[src/rtl/wb_stage.sv]
// wb_stage: writeback merge of main-pipeline and long-latency results into one registered RF write.
// Latency: pipeline result 1 cycle to rf_we; long-latency result at least 2 cycles (buffered, no bypass).
// Backpressure: ll_ready drops when the FIFO is full; ll_starve asks upstream for a pipeline bubble.
//
// Ports: clk/rst_n (async active-low); pipe_* main-pipeline result; ll_* long-latency handshake;
//        rf_we/rf_rd/rf_wdata registered RF write; rd_*_addr/rf_*_data raw RF reads; fwd_*_data read results.
// Optional feature: define WB_BYPASS_EN to forward the in-flight write onto the read ports.
module wb_stage #(
    parameter int DATA_W     = 32,
    parameter int ADDR_W     = 5,
    parameter int LL_DEPTH   = 2,
    parameter int STARVE_LIM = 8
) (
    input  logic              clk,
    input  logic              rst_n,
    input  logic              pipe_valid,
    input  logic [ADDR_W-1:0] pipe_rd,
    input  logic [DATA_W-1:0] pipe_data,
    input  logic              ll_valid,
    output logic              ll_ready,
    input  logic [ADDR_W-1:0] ll_rd,
    input  logic [DATA_W-1:0] ll_data,
    output logic              ll_starve,
    output logic              rf_we,
    output logic [ADDR_W-1:0] rf_rd,
    output logic [DATA_W-1:0] rf_wdata,
    input  logic [ADDR_W-1:0] rd_a_addr,
    input  logic [ADDR_W-1:0] rd_b_addr,
    input  logic [DATA_W-1:0] rf_a_data,
    input  logic [DATA_W-1:0] rf_b_data,
    output logic [DATA_W-1:0] fwd_a_data,
    output logic [DATA_W-1:0] fwd_b_data
);
    localparam int PTR_W = (LL_DEPTH > 1) ? $clog2(LL_DEPTH) : 1;
    localparam int CNT_W = PTR_W + 1;
    localparam int STV_W = $clog2(STARVE_LIM + 1);
    localparam logic [CNT_W-1:0] DEPTH_C = CNT_W'(LL_DEPTH);
    localparam logic [STV_W-1:0] LIM_C   = STV_W'(STARVE_LIM);

    logic [LL_DEPTH-1:0] entLive;
    logic [ADDR_W-1:0]   entRd   [LL_DEPTH];
    logic [DATA_W-1:0]   entData [LL_DEPTH];
    logic [PTR_W-1:0]    headPtr, tailPtr;
    logic [CNT_W-1:0]    count;
    logic [STV_W-1:0]    starveCnt, starveNext;

    logic pipeWr, fifoEmpty, llAccept, doPush, doPop;

    // rd==0 is never written, so such a pipeline result leaves the port to the FIFO.
    assign pipeWr    = pipe_valid && (pipe_rd != '0);
    assign fifoEmpty = (count == '0);
    assign doPop     = !pipeWr && !fifoEmpty;

    assign ll_ready  = rst_n && (count < DEPTH_C);
    assign llAccept  = ll_valid && ll_ready;
    // A same-cycle pipeline write to the same register is newer, so the ll result is dropped.
    assign doPush    = llAccept && (ll_rd != '0) && !(pipeWr && (pipe_rd == ll_rd));

    always_ff @(posedge clk or negedge rst_n) begin
        if (!rst_n) begin
            entLive <= '0;
            for (int i = 0; i < LL_DEPTH; i++) begin
                entRd[i]   <= '0;
                entData[i] <= '0;
            end
        end else begin
            // Kill every buffered result the pipeline write overtakes.
            for (int i = 0; i < LL_DEPTH; i++) begin
                if (pipeWr && (entRd[i] == pipe_rd)) begin
                    entLive[i] <= 1'b0;
                end
            end
            if (doPop) begin
                entLive[headPtr] <= 1'b0;
            end
            // Push cannot target the head slot while a pop is live (not full, not empty).
            if (doPush) begin
                entLive[tailPtr] <= 1'b1;
                entRd[tailPtr]   <= ll_rd;
                entData[tailPtr] <= ll_data;
            end
        end
    end

    always_ff @(posedge clk or negedge rst_n) begin
        if (!rst_n) begin
            headPtr <= '0;
            tailPtr <= '0;
            count   <= '0;
        end else begin
            if (doPop) begin
                headPtr <= headPtr + PTR_W'(1);
            end
            if (doPush) begin
                tailPtr <= tailPtr + PTR_W'(1);
            end
            if (doPush && !doPop) begin
                count <= count + CNT_W'(1);
            end else if (doPop && !doPush) begin
                count <= count - CNT_W'(1);
            end
        end
    end

    // Non-empty without a pop can only mean the pipeline won the port; saturate at the limit.
    always_comb begin
        starveNext = starveCnt;
        if (fifoEmpty || doPop) begin
            starveNext = '0;
        end else if (starveCnt < LIM_C) begin
            starveNext = starveCnt + STV_W'(1);
        end
    end

    always_ff @(posedge clk or negedge rst_n) begin
        if (!rst_n) begin
            starveCnt <= '0;
            ll_starve <= 1'b0;
        end else begin
            starveCnt <= starveNext;
            ll_starve <= (starveNext >= LIM_C);
        end
    end

    // rf_rd/rf_wdata hold their last value while rf_we is low.
    always_ff @(posedge clk or negedge rst_n) begin
        if (!rst_n) begin
            rf_we    <= 1'b0;
            rf_rd    <= '0;
            rf_wdata <= '0;
        end else if (pipeWr) begin
            rf_we    <= 1'b1;
            rf_rd    <= pipe_rd;
            rf_wdata <= pipe_data;
        end else if (doPop && entLive[headPtr]) begin
            rf_we    <= 1'b1;
            rf_rd    <= entRd[headPtr];
            rf_wdata <= entData[headPtr];
        end else begin
            rf_we    <= 1'b0;
        end
    end

`ifdef WB_BYPASS_EN
    // Covers the cycle where the RF array has not yet absorbed the registered write.
    assign fwd_a_data = (rf_we && (rf_rd == rd_a_addr) && (rd_a_addr != '0)) ? rf_wdata : rf_a_data;
    assign fwd_b_data = (rf_we && (rf_rd == rd_b_addr) && (rd_b_addr != '0)) ? rf_wdata : rf_b_data;
`else
    // Read indices only matter when forwarding is built.
    logic unusedRdAddr;
    assign unusedRdAddr = ^{rd_a_addr, rd_b_addr};
    assign fwd_a_data   = rf_a_data;
    assign fwd_b_data   = rf_b_data;
`endif

endmodule

[config.mk]
export PLATFORM = ihp-sg13g2
export DESIGN_NAME = wb_stage
export DESIGN_NICKNAME = d
export VERILOG_FILES = /design/src/rtl/wb_stage.sv
export SDC_FILE = /design/constraint.sdc
export NUM_CORES = 1
export LEC_CHECK = 0
export BUFFER_PORTS_ARGS = -buffer_cell sg13g2_buf_1
export CORE_MARGIN = 20
export CORE_UTILIZATION = 50
export DETAILED_ROUTE_END_ITERATION = 12
export PLACE_DENSITY_LB_ADDON = 0.12
export SKIP_LAST_GASP = 1
export SYNTH_ARGS = -nofsm -noshare
export SYNTH_HDL_FRONTEND = slang
export SYNTH_SLANG_ARGS = --single-unit
[constraint.sdc]
create_clock -name clk -period 1.6 [get_ports clk]
set_clock_uncertainty 0.15 [all_clocks]
set_input_delay 0.32 -clock clk [delete_from_list [all_inputs] [get_ports clk]]
set_output_delay 0.32 -clock clk [all_outputs]
set_load 0.05 [all_outputs]
==> reports/metrics.yaml, run 1 <==
outcome: "finished, violations left"
violations: "fanout limit"
setup_violations: 0
dieWidth_um: 187.8
dieHeight_um: 187.8
clk_pin_slew_ns: 0.02
final_util: 0.6697
drv_slew: 0
powerDensity_nw_per_um2: 971.5
maxCapViolCount: 0
ys.flop_type: "dfrbpq_1"
cts_tree: "done"
cp.arrival_ns: 1.52
synth_cells: 593
finalCritPeriodShare: 0.8884
fin_nets: 955
syn-cell-area_um2: 10920
worstSetupEndpointType: "flip-flop"
nWellTaps: 0
maxSlewHeadroom: 0.9000
numPortBuffers: 117
min_to: "entData[37]$_DFFE_PN0P_"
ys_warn_count: 1
finalSetupTns_ns: 0
ys_top_cells_by_area: "dfrbpq_1 (55%), mux2_1 (13%), a21oi_1 (6.5%)"
p_leak_nw: 563.0
grt_use_total: 0.08207
synth_most_common_cell: "dfrbpq_1"
ir_drop_uv: 7926
wl_metal3_um: 8990
numClockSinks: 122
holdBufCountCts: 46
initialDrtViolationCount: 172
critPathLaunchType: "flip-flop"
ant_nets: 0
drv_fanout: 1
rsz0062_at_grt: "no"
wl_metal2_um: 11990
yosysUniqueCellTypes: 29
drive_gt1_frac: 0.09913
grt_pass1_vias: 5180
final.fill_count: 988
dp.cells: 704
numCtsBuffers: 49
r2r_end: "rf_wdata[12]$_DFFE_PN0P_"
gp_congestion: 0.5471
critical_path_class: "flip-flop to flip-flop"
hp-start: "ll_data[5]"
antenna_cells: 0
critPathMaxFanout: 8
core_um2: 21170
synth_top_area_frac: 0.5472
area_growth_pct: 29.78
synth_fp_nets: 745
drc: 0
dr.pass1.iters: 4
initial_core_util: 0.5160
worstHoldPathCells: 2
reg2reg_slack_ns: 0.18
yosysSeqAreaShare: 0.5472
htree_levels: 5
synth_area_per_cell_um2: 18.42
grt_max_degree: 17
max_freq_mhz: 703.5
grt_overflow: 0
wl_per_cell_um: 26.59
clk_latency_ns: 0.37
finalHoldViolCount: 0
yosysTopAreaCell: "dfrbpq_1"
cts_root_buf: "buf_8"
final_cell_count_no_fill: 807
postCtsResizedCells: 0
worstRegToRegCells: 7
tightestPinTransition_ns: 0.2506
avgViaCountPerCell: 5.794
num_io_pins: 256
synth-seq-cells: 122
power_mw: 13.77
hpwl_um: 16160
clockBufferDepth: 3
synth_common_cells: "dfrbpq_1 (122), buf_1 (86), a21oi_1 (78), mux2_1 (76), nor2_1 (42)"
r2r-start: "headPtr$_DFFE_PN0P_"
required_ns: 1.69
vias: 4676
cts_setup_buffers: 0
grt_pass1_wl_um: 33540
routed_wl_um: 21460
die_area_um2: 35270
finalCriticalPeriod_ns: 1.421
wl_metal4_um: 480
antenna_found_initial: 0
hp-class: "input port to flip-flop"
rows: 38
[routing by layer]
metal   track usage  share of wire
Metal3       0.1253           0.42
Metal5            0              0
Metal2       0.2059           0.56
Metal4     0.007040          0.022
[how the worst max path moves through the flow]
stage | start | endpoint | cells after the start
2_1_floorplan | pipe_rd[4] | entData[48]$_DFFE_PN0P_ | 8
3_3_place_gp | pipe_rd[4] | entData[43]$_DFFE_PN0P_ | 8
3_5_place_dp | pipe_rd[2] | entData[10]$_DFFE_PN0P_ | 8
4_1_cts | headPtr$_DFFE_PN0P_ | rf_wdata[15]$_DFFE_PN0P_ | 7
5_1_grt | headPtr$_DFFE_PN0P_ | rf_wdata[12]$_DFFE_PN0P_ | 7
6_report | headPtr$_DFFE_PN0P_ | rf_wdata[12]$_DFFE_PN0P_ | 7
[worst max-delay path, stage by stage (launching register included)]
cell,delay (ns)
dfrbpq_1,0.28
mux2_1,0.20
nand2b_1,0.11
buf_1,0.17
buf_1,0.18
nor2_1,0.07
a21oi_1,0.07
o21ai_1,0.07
[placed cells by master (no fill, tap or decap)]
cell type and instances:
buf_16 19, dlygate4sd3_1 48, o21ai_1 41, nor3_1 6
dfrbpq_1 122, a221oi_1 1, a21oi_1 78, a21o_1 3
buf_2 11, nor4_1 1, or2_1 1, nor2b_1 39
xnor2_1 7, nor4_2 2, nand4_1 1, nand3_1 3
nand2_1 39, xor2_1 12, nand2_2 1, buf_4 3
nor2_1 42, nand3b_1 1, mux2_1 76, buf_8 42
buf_1 189, a22oi_1 1, nand2b_1 4, nor2b_2 1
a21oi_2 1, inv_1 12
[per-stage QoR]
stage,hold slack (ns),setup WS (ns),cell area (um2)
final,0.01237,0.1785,14180
after detailed placement,0.1527,-0.08172,11860
after floorplan,0.1299,0.05566,10920
after CTS,0.0006478,0.1465,14140
after global placement,0.1496,-0.04049,11860
after global routing,0.0009939,0.0005794,14180
[registers in the layout, indices dropped and copies added, names as in the netlist]
signal,count
count,2
tailPtr,1
entLive,2
rf_rd,5
rf_we,1
entData,64
headPtr,1
starveCnt,3
rf_wdata,32
entRd,10
ll_starve,1
[report_power, final]
part | internal (mW) | switching, mW
logic | 1.54 | 1.72
clock network | 2.97 | 1.16
registers | 5.91 | 0.474
total | 10.4 | 3.35
[final cells by class]
cell class                      count  area [um2]  share of cell area
Sequential cell                   122        5977              0.4216
Inverter                            6       32.66            0.002304
Timing Repair Buffer              263        2647              0.1867
Clock buffer                       49        1504              0.1061
Clock inverter                      6       32.66            0.002304
Multi-Input combinational cell    361        3983              0.2809
[kinds of logic (layout without fill, tap and decap cells)]
| logic type | Yosys count | in the layout | share of synthesized area |
|---|---|---|---|
| and+or+nand+nor | 141 | 141 | 0.1071 |
| AOI/OAI and AO/OA | 125 | 125 | 0.1060 |
| DFF | 122 | 122 | 0.5472 |
| buffers and inverters | 110 | 324 | 0.08821 |
| muxes | 76 | 76 | 0.1262 |
| xor gates and xnor gates | 19 | 19 | 0.02525 |
No activity file was read; power rests on OpenSTA's default activity.
==> run 2: changes to the inputs <==
--- a/config.mk
+++ b/config.mk
@@ -9,7 +9,7 @@
 export CORE_MARGIN = 20
 export CORE_UTILIZATION = 50
 export DETAILED_ROUTE_END_ITERATION = 12
-export PLACE_DENSITY_LB_ADDON = 0.12
+export PLACE_DENSITY = 0.82
 export SKIP_LAST_GASP = 1
 export SYNTH_ARGS = -nofsm -noshare
 export SYNTH_HDL_FRONTEND = slang
==> reports/metrics.yaml, run 2 (same netlist as run 1, synthesis figures left out) <==
htree_levels: 5  # unchanged
wl_per_cell_um: 29.11  # +9.5%
antenna_cells: 0  # unchanged
setup_violations: 0  # unchanged
numClockSinks: 122  # unchanged
clockBufferDepth: 3  # unchanged
critPathLaunchType: "flip-flop"
dieWidth_um: 187.8  # unchanged
grt_overflow: 0  # unchanged
dr.pass1.iters: 4  # unchanged
finalSetupTns_ns: 0  # unchanged
grt_use_total: 0.08901  # +0.006944
clk_latency_ns: 0.36  # about the same
ant_nets: 0  # unchanged
die_area_um2: 35270  # unchanged
core_um2: 21170  # unchanged
critPathMaxFanout: 8  # unchanged
drv_slew: 0  # unchanged
worstHoldPathCells: 2  # unchanged
num_io_pins: 256  # unchanged
finalHoldViolCount: 0  # unchanged
reg2reg_slack_ns: 0.14  # -0.04 ns
outcome: "finished, violations left"
dp.cells: 708  # +0.57%
required_ns: 1.68  # about the same
nWellTaps: 0  # unchanged
cts_setup_buffers: 0  # unchanged
ir_drop_uv: 7650  # -3.5%
area_growth_pct: 30.18
powerDensity_nw_per_um2: 984.2  # +1.3%
finalCritPeriodShare: 0.9135  # +0.02505
vias: 4924  # +5.3%
clk_pin_slew_ns: 0.02  # about the same
hpwl_um: 16400  # +1.5%
final.fill_count: 938  # -5.1%
final_cell_count_no_fill: 816  # +1.1%
rsz0062_at_grt: "no"
worstSetupStartpoint: "headPtr$_DFFE_PN0P_"
min_to: "entData[60]$_DFFE_PN0P_"
initialDrtViolationCount: 316  # +84%
tightestPinTransition_ns: 0.2499  # -0.0006874 ns
maxSlewHeadroom: 0.9003  # about the same
initial_core_util: 0.5160  # unchanged
final_cell_mix: "buf_1 (194), dfrbpq_1 (122), a21oi_1 (78), mux2_1 (76), dlygate4sd3_1 (53)"
grt_pass1_wl_um: 36190  # +7.9%
violations: "fanout limit"
finalCriticalPeriod_ns: 1.462  # +0.04009 ns
r2r-start: "headPtr$_DFFE_PN0P_"
antenna_found_initial: 0  # unchanged
fin_nets: 964  # +0.94%
critical_path_class: "flip-flop to flip-flop"
routed_wl_um: 23760  # +11%
reg_top3: "entData x64, rf_wdata x32, entRd x10"
layout_commonest_cell: "buf_1"
maxCapViolCount: 0  # unchanged
hp-class: "input port to flip-flop"
max_freq_mhz: 684.2  # -2.7%
largest_reg_flops: 64  # unchanged
drive_gt1_frac: 0.09681  # -0.002319
numCtsBuffers: 49  # unchanged
dieHeight_um: 187.8  # unchanged
hp-start: "ll_data[28]"
cts_tree: "done"
grt_pass1_vias: 5237  # +1.1%
worstSetupEndpointType: "flip-flop"
cts_root_buf: "buf_8"
multi_input_area_um2: 3983  # unchanged
r2r_end: "rf_wdata[22]$_DFFE_PN0P_"
numPortBuffers: 117  # unchanged
avgViaCountPerCell: 6.034  # +4.1%
power_mw: 13.99  # +1.6%
cp.arrival_ns: 1.55  # +0.03 ns
p_leak_nw: 565.5  # +0.44%
largest_register: "entData"
grt_max_degree: 17  # unchanged
seq_area_um2: 5977  # unchanged
gp_congestion: 0.5283  # -3.4%
drc: 0  # unchanged
drv_fanout: 1  # unchanged
rows: 38  # unchanged
worstRegToRegCells: 7  # unchanged
run 2: worst max-delay path by stage:
stage               slack, ns                       end
floorplan                0.06   entData[48]$_DFFE_PN0P_
global route             0.05  rf_wdata[13]$_DFFE_PN0P_
global placement        -0.03   entData[40]$_DFFE_PN0P_
finish                   0.14  rf_wdata[22]$_DFFE_PN0P_
detailed placement       -0.1   entData[42]$_DFFE_PN0P_
CTS                      0.17  rf_wdata[13]$_DFFE_PN0P_
run 2: what timing repair did:
item                                   in CTS  in global routing
gates resized for setup                     0                  0
hold buffers                               47                  6
endpoints found under the hold margin      57                  6
run 2: per-stage QoR:
step | cell area, um2 | setup slack [ns] | util | hold slack (ns)
floorplan | 10920 | 0.05566 | - | 0.1299
global placement | 11820 | -0.03011 | 0.5583 | 0.1471
detailed placement | 11820 | -0.09941 | 0.5583 | 0.1524
CTS | 14120 | 0.1656 | 0.6672 | 0.00006678
global route | 14220 | 0.04504 | 0.6718 | 0.001764
finish | 14220 | 0.1384 | 0.6718 | 0.01760
run 2: power breakdown:
group	internal (mW)	switching [mW]
clock	2.97	1.20
combinational	1.54	1.86
sequential	5.91	0.514
total	10.4	3.57
run 2: layout make-up:
type	count	share of cell area
multi-input cells	361	0.2801
inverters	6	0.002297
repair buffers	272	0.1892
clock buffers	49	0.1058
clock inverters	6	0.002297
flip-flops and latches	122	0.4203
run 2: worst max-delay path, cell delays in order (launching register included):
cell and delay (ns):
dfrbpq_1 0.29, buf_1 0.23, buf_1 0.20, nor2b_1 0.07, a21oi_1 0.09, nor2_1 0.07
a21oi_1 0.14, o21ai_1 0.10
run 2: routing by layer:
layer | vias up | global-route usage | routed length, um
Metal5 | - | 0 | 0
Metal4 | 0 | 0.003143 | 694
Metal3 | 122 | 0.1286 | 9569
Metal2 | 2324 | 0.2373 | 13490
Metal1 | 2478 | - | -
==> run 3: changes to the inputs <==
--- a/config.mk
+++ b/config.mk
@@ -10,6 +10,7 @@
 export CORE_UTILIZATION = 50
 export DETAILED_ROUTE_END_ITERATION = 12
 export PLACE_DENSITY = 0.82
+export RECOVER_POWER = 100
 export SKIP_LAST_GASP = 1
 export SYNTH_ARGS = -nofsm -noshare
 export SYNTH_HDL_FRONTEND = slang
==> constraint.sdc (replaced) <==
create_clock -name clk -period 1.5 [get_ports clk]
set_clock_uncertainty 0.15 [all_clocks]
set_input_delay 0.3 -clock clk [delete_from_list [all_inputs] [get_ports clk]]
set_output_delay 0.3 -clock clk [all_outputs]
set_load 0.05 [all_outputs]
==> reports/metrics.yaml, run 3 (same netlist as run 1, synthesis figures left out) <==
clk_latency_ns: 0.36  # about the same
ir_drop_uv: 15680  # +100%
maxCapViolCount: 0  # unchanged
cts_setup_buffers: 0  # unchanged
largest_reg_flops: 64  # unchanged
die_area_um2: 35270  # unchanged
numClockSinks: 122  # unchanged
placed_area_um2: 11960  # +1.2%
gp_congestion: 0.5320  # +0.70%
hpwl_um: 16850  # +2.7%
initial_core_util: 0.5160  # unchanged
violations: "fanout limit"
finalCriticalPeriod_ns: 1.445
dieHeight_um: 187.8  # unchanged
cts_root_buf: "buf_8"
numCtsBuffers: 49  # unchanged
wl_metal3_um: 9379  # -2.0%
wl_metal2_um: 13670  # +1.3%
max_freq_mhz: 692.0
cts_tree: "done"
hp-class: "input port to flip-flop"
grt_overflow: 0  # unchanged
grt_use_total: 0.09074  # +0.001729
nWellTaps: 0  # unchanged
grt_pass1_vias: 5225  # -0.23%
setup_violations: 0  # unchanged
multi_input_area_um2: 3972  # -0.27%
final_cell_mix: "buf_1 (201), dfrbpq_1 (122), a21oi_1 (78), mux2_1 (76), dlygate4sd3_1 (64)"
maxSlewHeadroom: 0.8995  # about the same
drc: 0  # unchanged
fin_ws_ns: 0.05493  # -0.08351 ns
routed_wl_um: 23920  # +0.69%
grt_pass1_wl_um: 36990  # +2.2%
ant_nets: 0  # unchanged
preCtsSetupSlack_ns: -0.1597  # -0.06026 ns
seq_area_um2: 5977  # unchanged
worstSetupEndpointType: "output port"
antenna_found_initial: 0  # unchanged
layout_commonest_cell: "buf_1"
vias: 5008  # +1.7%
wl_per_cell_um: 28.89  # -0.76%
avgViaCountPerCell: 6.048  # +0.23%
dieWidth_um: 187.8  # unchanged
num_io_pins: 256  # unchanged
dr.pass1.iters: 6  # +2
drv_slew: 0  # unchanged
largest_register: "entData"
critPathLaunchType: "input port"
p_leak_nw: 562.5  # -0.53%
rows: 38  # unchanged
finalHoldViolCount: 0  # unchanged
drive_gt1_frac: 0.08696  # -0.009857
powerDensity_nw_per_um2: 1037  # +5.3%
htree_levels: 5  # unchanged
core_um2: 21170  # unchanged
outcome: "finished, violations left"
critical_path_class: "input port to output port"
required_ns: 1.05  # -0.63 ns
rsz0062_at_grt: "no"
initialDrtViolationCount: 309  # -2.2%
fin_area_um2: 14360  # +1.0%
antenna_cells: 0  # unchanged
clk_pin_slew_ns: 0.02  # about the same
cp.arrival_ns: 1.00  # -0.55 ns
fin_nets: 976  # +1.2%
critPathMaxFanout: 8  # unchanged
finalCritPeriodShare: 0.9634
tightestPinTransition_ns: 0.2520  # +0.002021 ns
drv_fanout: 1  # unchanged
area_growth_pct: 31.51
wl_metal4_um: 872  # +26%
reg_top3: "entData x64, rf_wdata x32, entRd x10"
final.fill_count: 927  # -1.2%
clockBufferDepth: 3  # unchanged
numPortBuffers: 117  # unchanged
grt_max_degree: 17  # unchanged
run 3: critical path, cell delays in order:
cell and delay [ns]:
buf_1 0.09, buf_1 0.22, nor2b_1 0.24, buf_8 0.14
run 3: cell type report:
type                    count  area share
flip-flops and latches    122      0.4161
multi-input cells         361      0.2765
repair buffers            284      0.1982
clock buffers              49      0.1047
clock inverters             6    0.002274
inverters                   6    0.002274
run 3: where the power goes:
part / total [mW] / internal, mW / switching [mW]
combinational: 3.62 / 1.65 / 1.97
sequential: 6.85 / 6.30 / 0.545
clock: 4.42 / 3.17 / 1.25
total: 14.9 / 11.1 / 3.77
run 3: path summary, 6_finish.rpt:
kind	from	to	slack (ns)	cells past startpoint
worst max-delay path	rst_n	ll_ready	0.05	4
max in group asynchronous	rst_n	starveCnt[2]$_DFF_PN0_	0.26	5
worst min register to register	entData[34]$_DFFE_PN0P_	entData[34]$_DFFE_PN0P_	0.16	1
worst min-delay path	ll_rd[2]	entRd[7]$_DFFE_PN0P_	0.10	3
min in group asynchronous	rst_n	entData[10]$_DFFE_PN0P_	0.26	2
worst max register to register	count[1]$_DFFE_PN0P_	entRd[6]$_DFFE_PN0P_	0.08	7
run 3: per-stage QoR:
step / instances / util / total power [mW] / hold WS, ns / setup TNS [ns]
3_5_place_dp: 709 / 0.5651 / 10.37 / 0.1537 / -8.547
4_1_cts: 827 / 0.6864 / 14.92 / 0.002244 / 0
5_1_grt: 828 / 0.6786 / 15.49 / 0.09806 / 0
6_report: 828 / 0.6786 / 14.89 / 0.1042 / 0
2_1_floorplan: 593 / - / 9.483 / 0.1299 / -0.3564
3_3_place_gp: 709 / 0.5651 / 10.17 / 0.1457 / -4.504
run 3: what timing repair did:
| item | in CTS | in global routing |
|---|---|---|
| hold buffers | 63 | 1 |
| endpoints found under the hold margin | 91 | 2 |
| resized for setup | 0 | 1 |
| setup endpoints to repair | 0 | 5 |
run 3: routing by layer:
layer	vias up	GRT usage	part of all wire
Metal1	2511	-	-
Metal3	148	0.1287	0.39
Metal2	2349	0.2436	0.57
Metal5	-	0	0
Metal4	0	0.004651	0.036
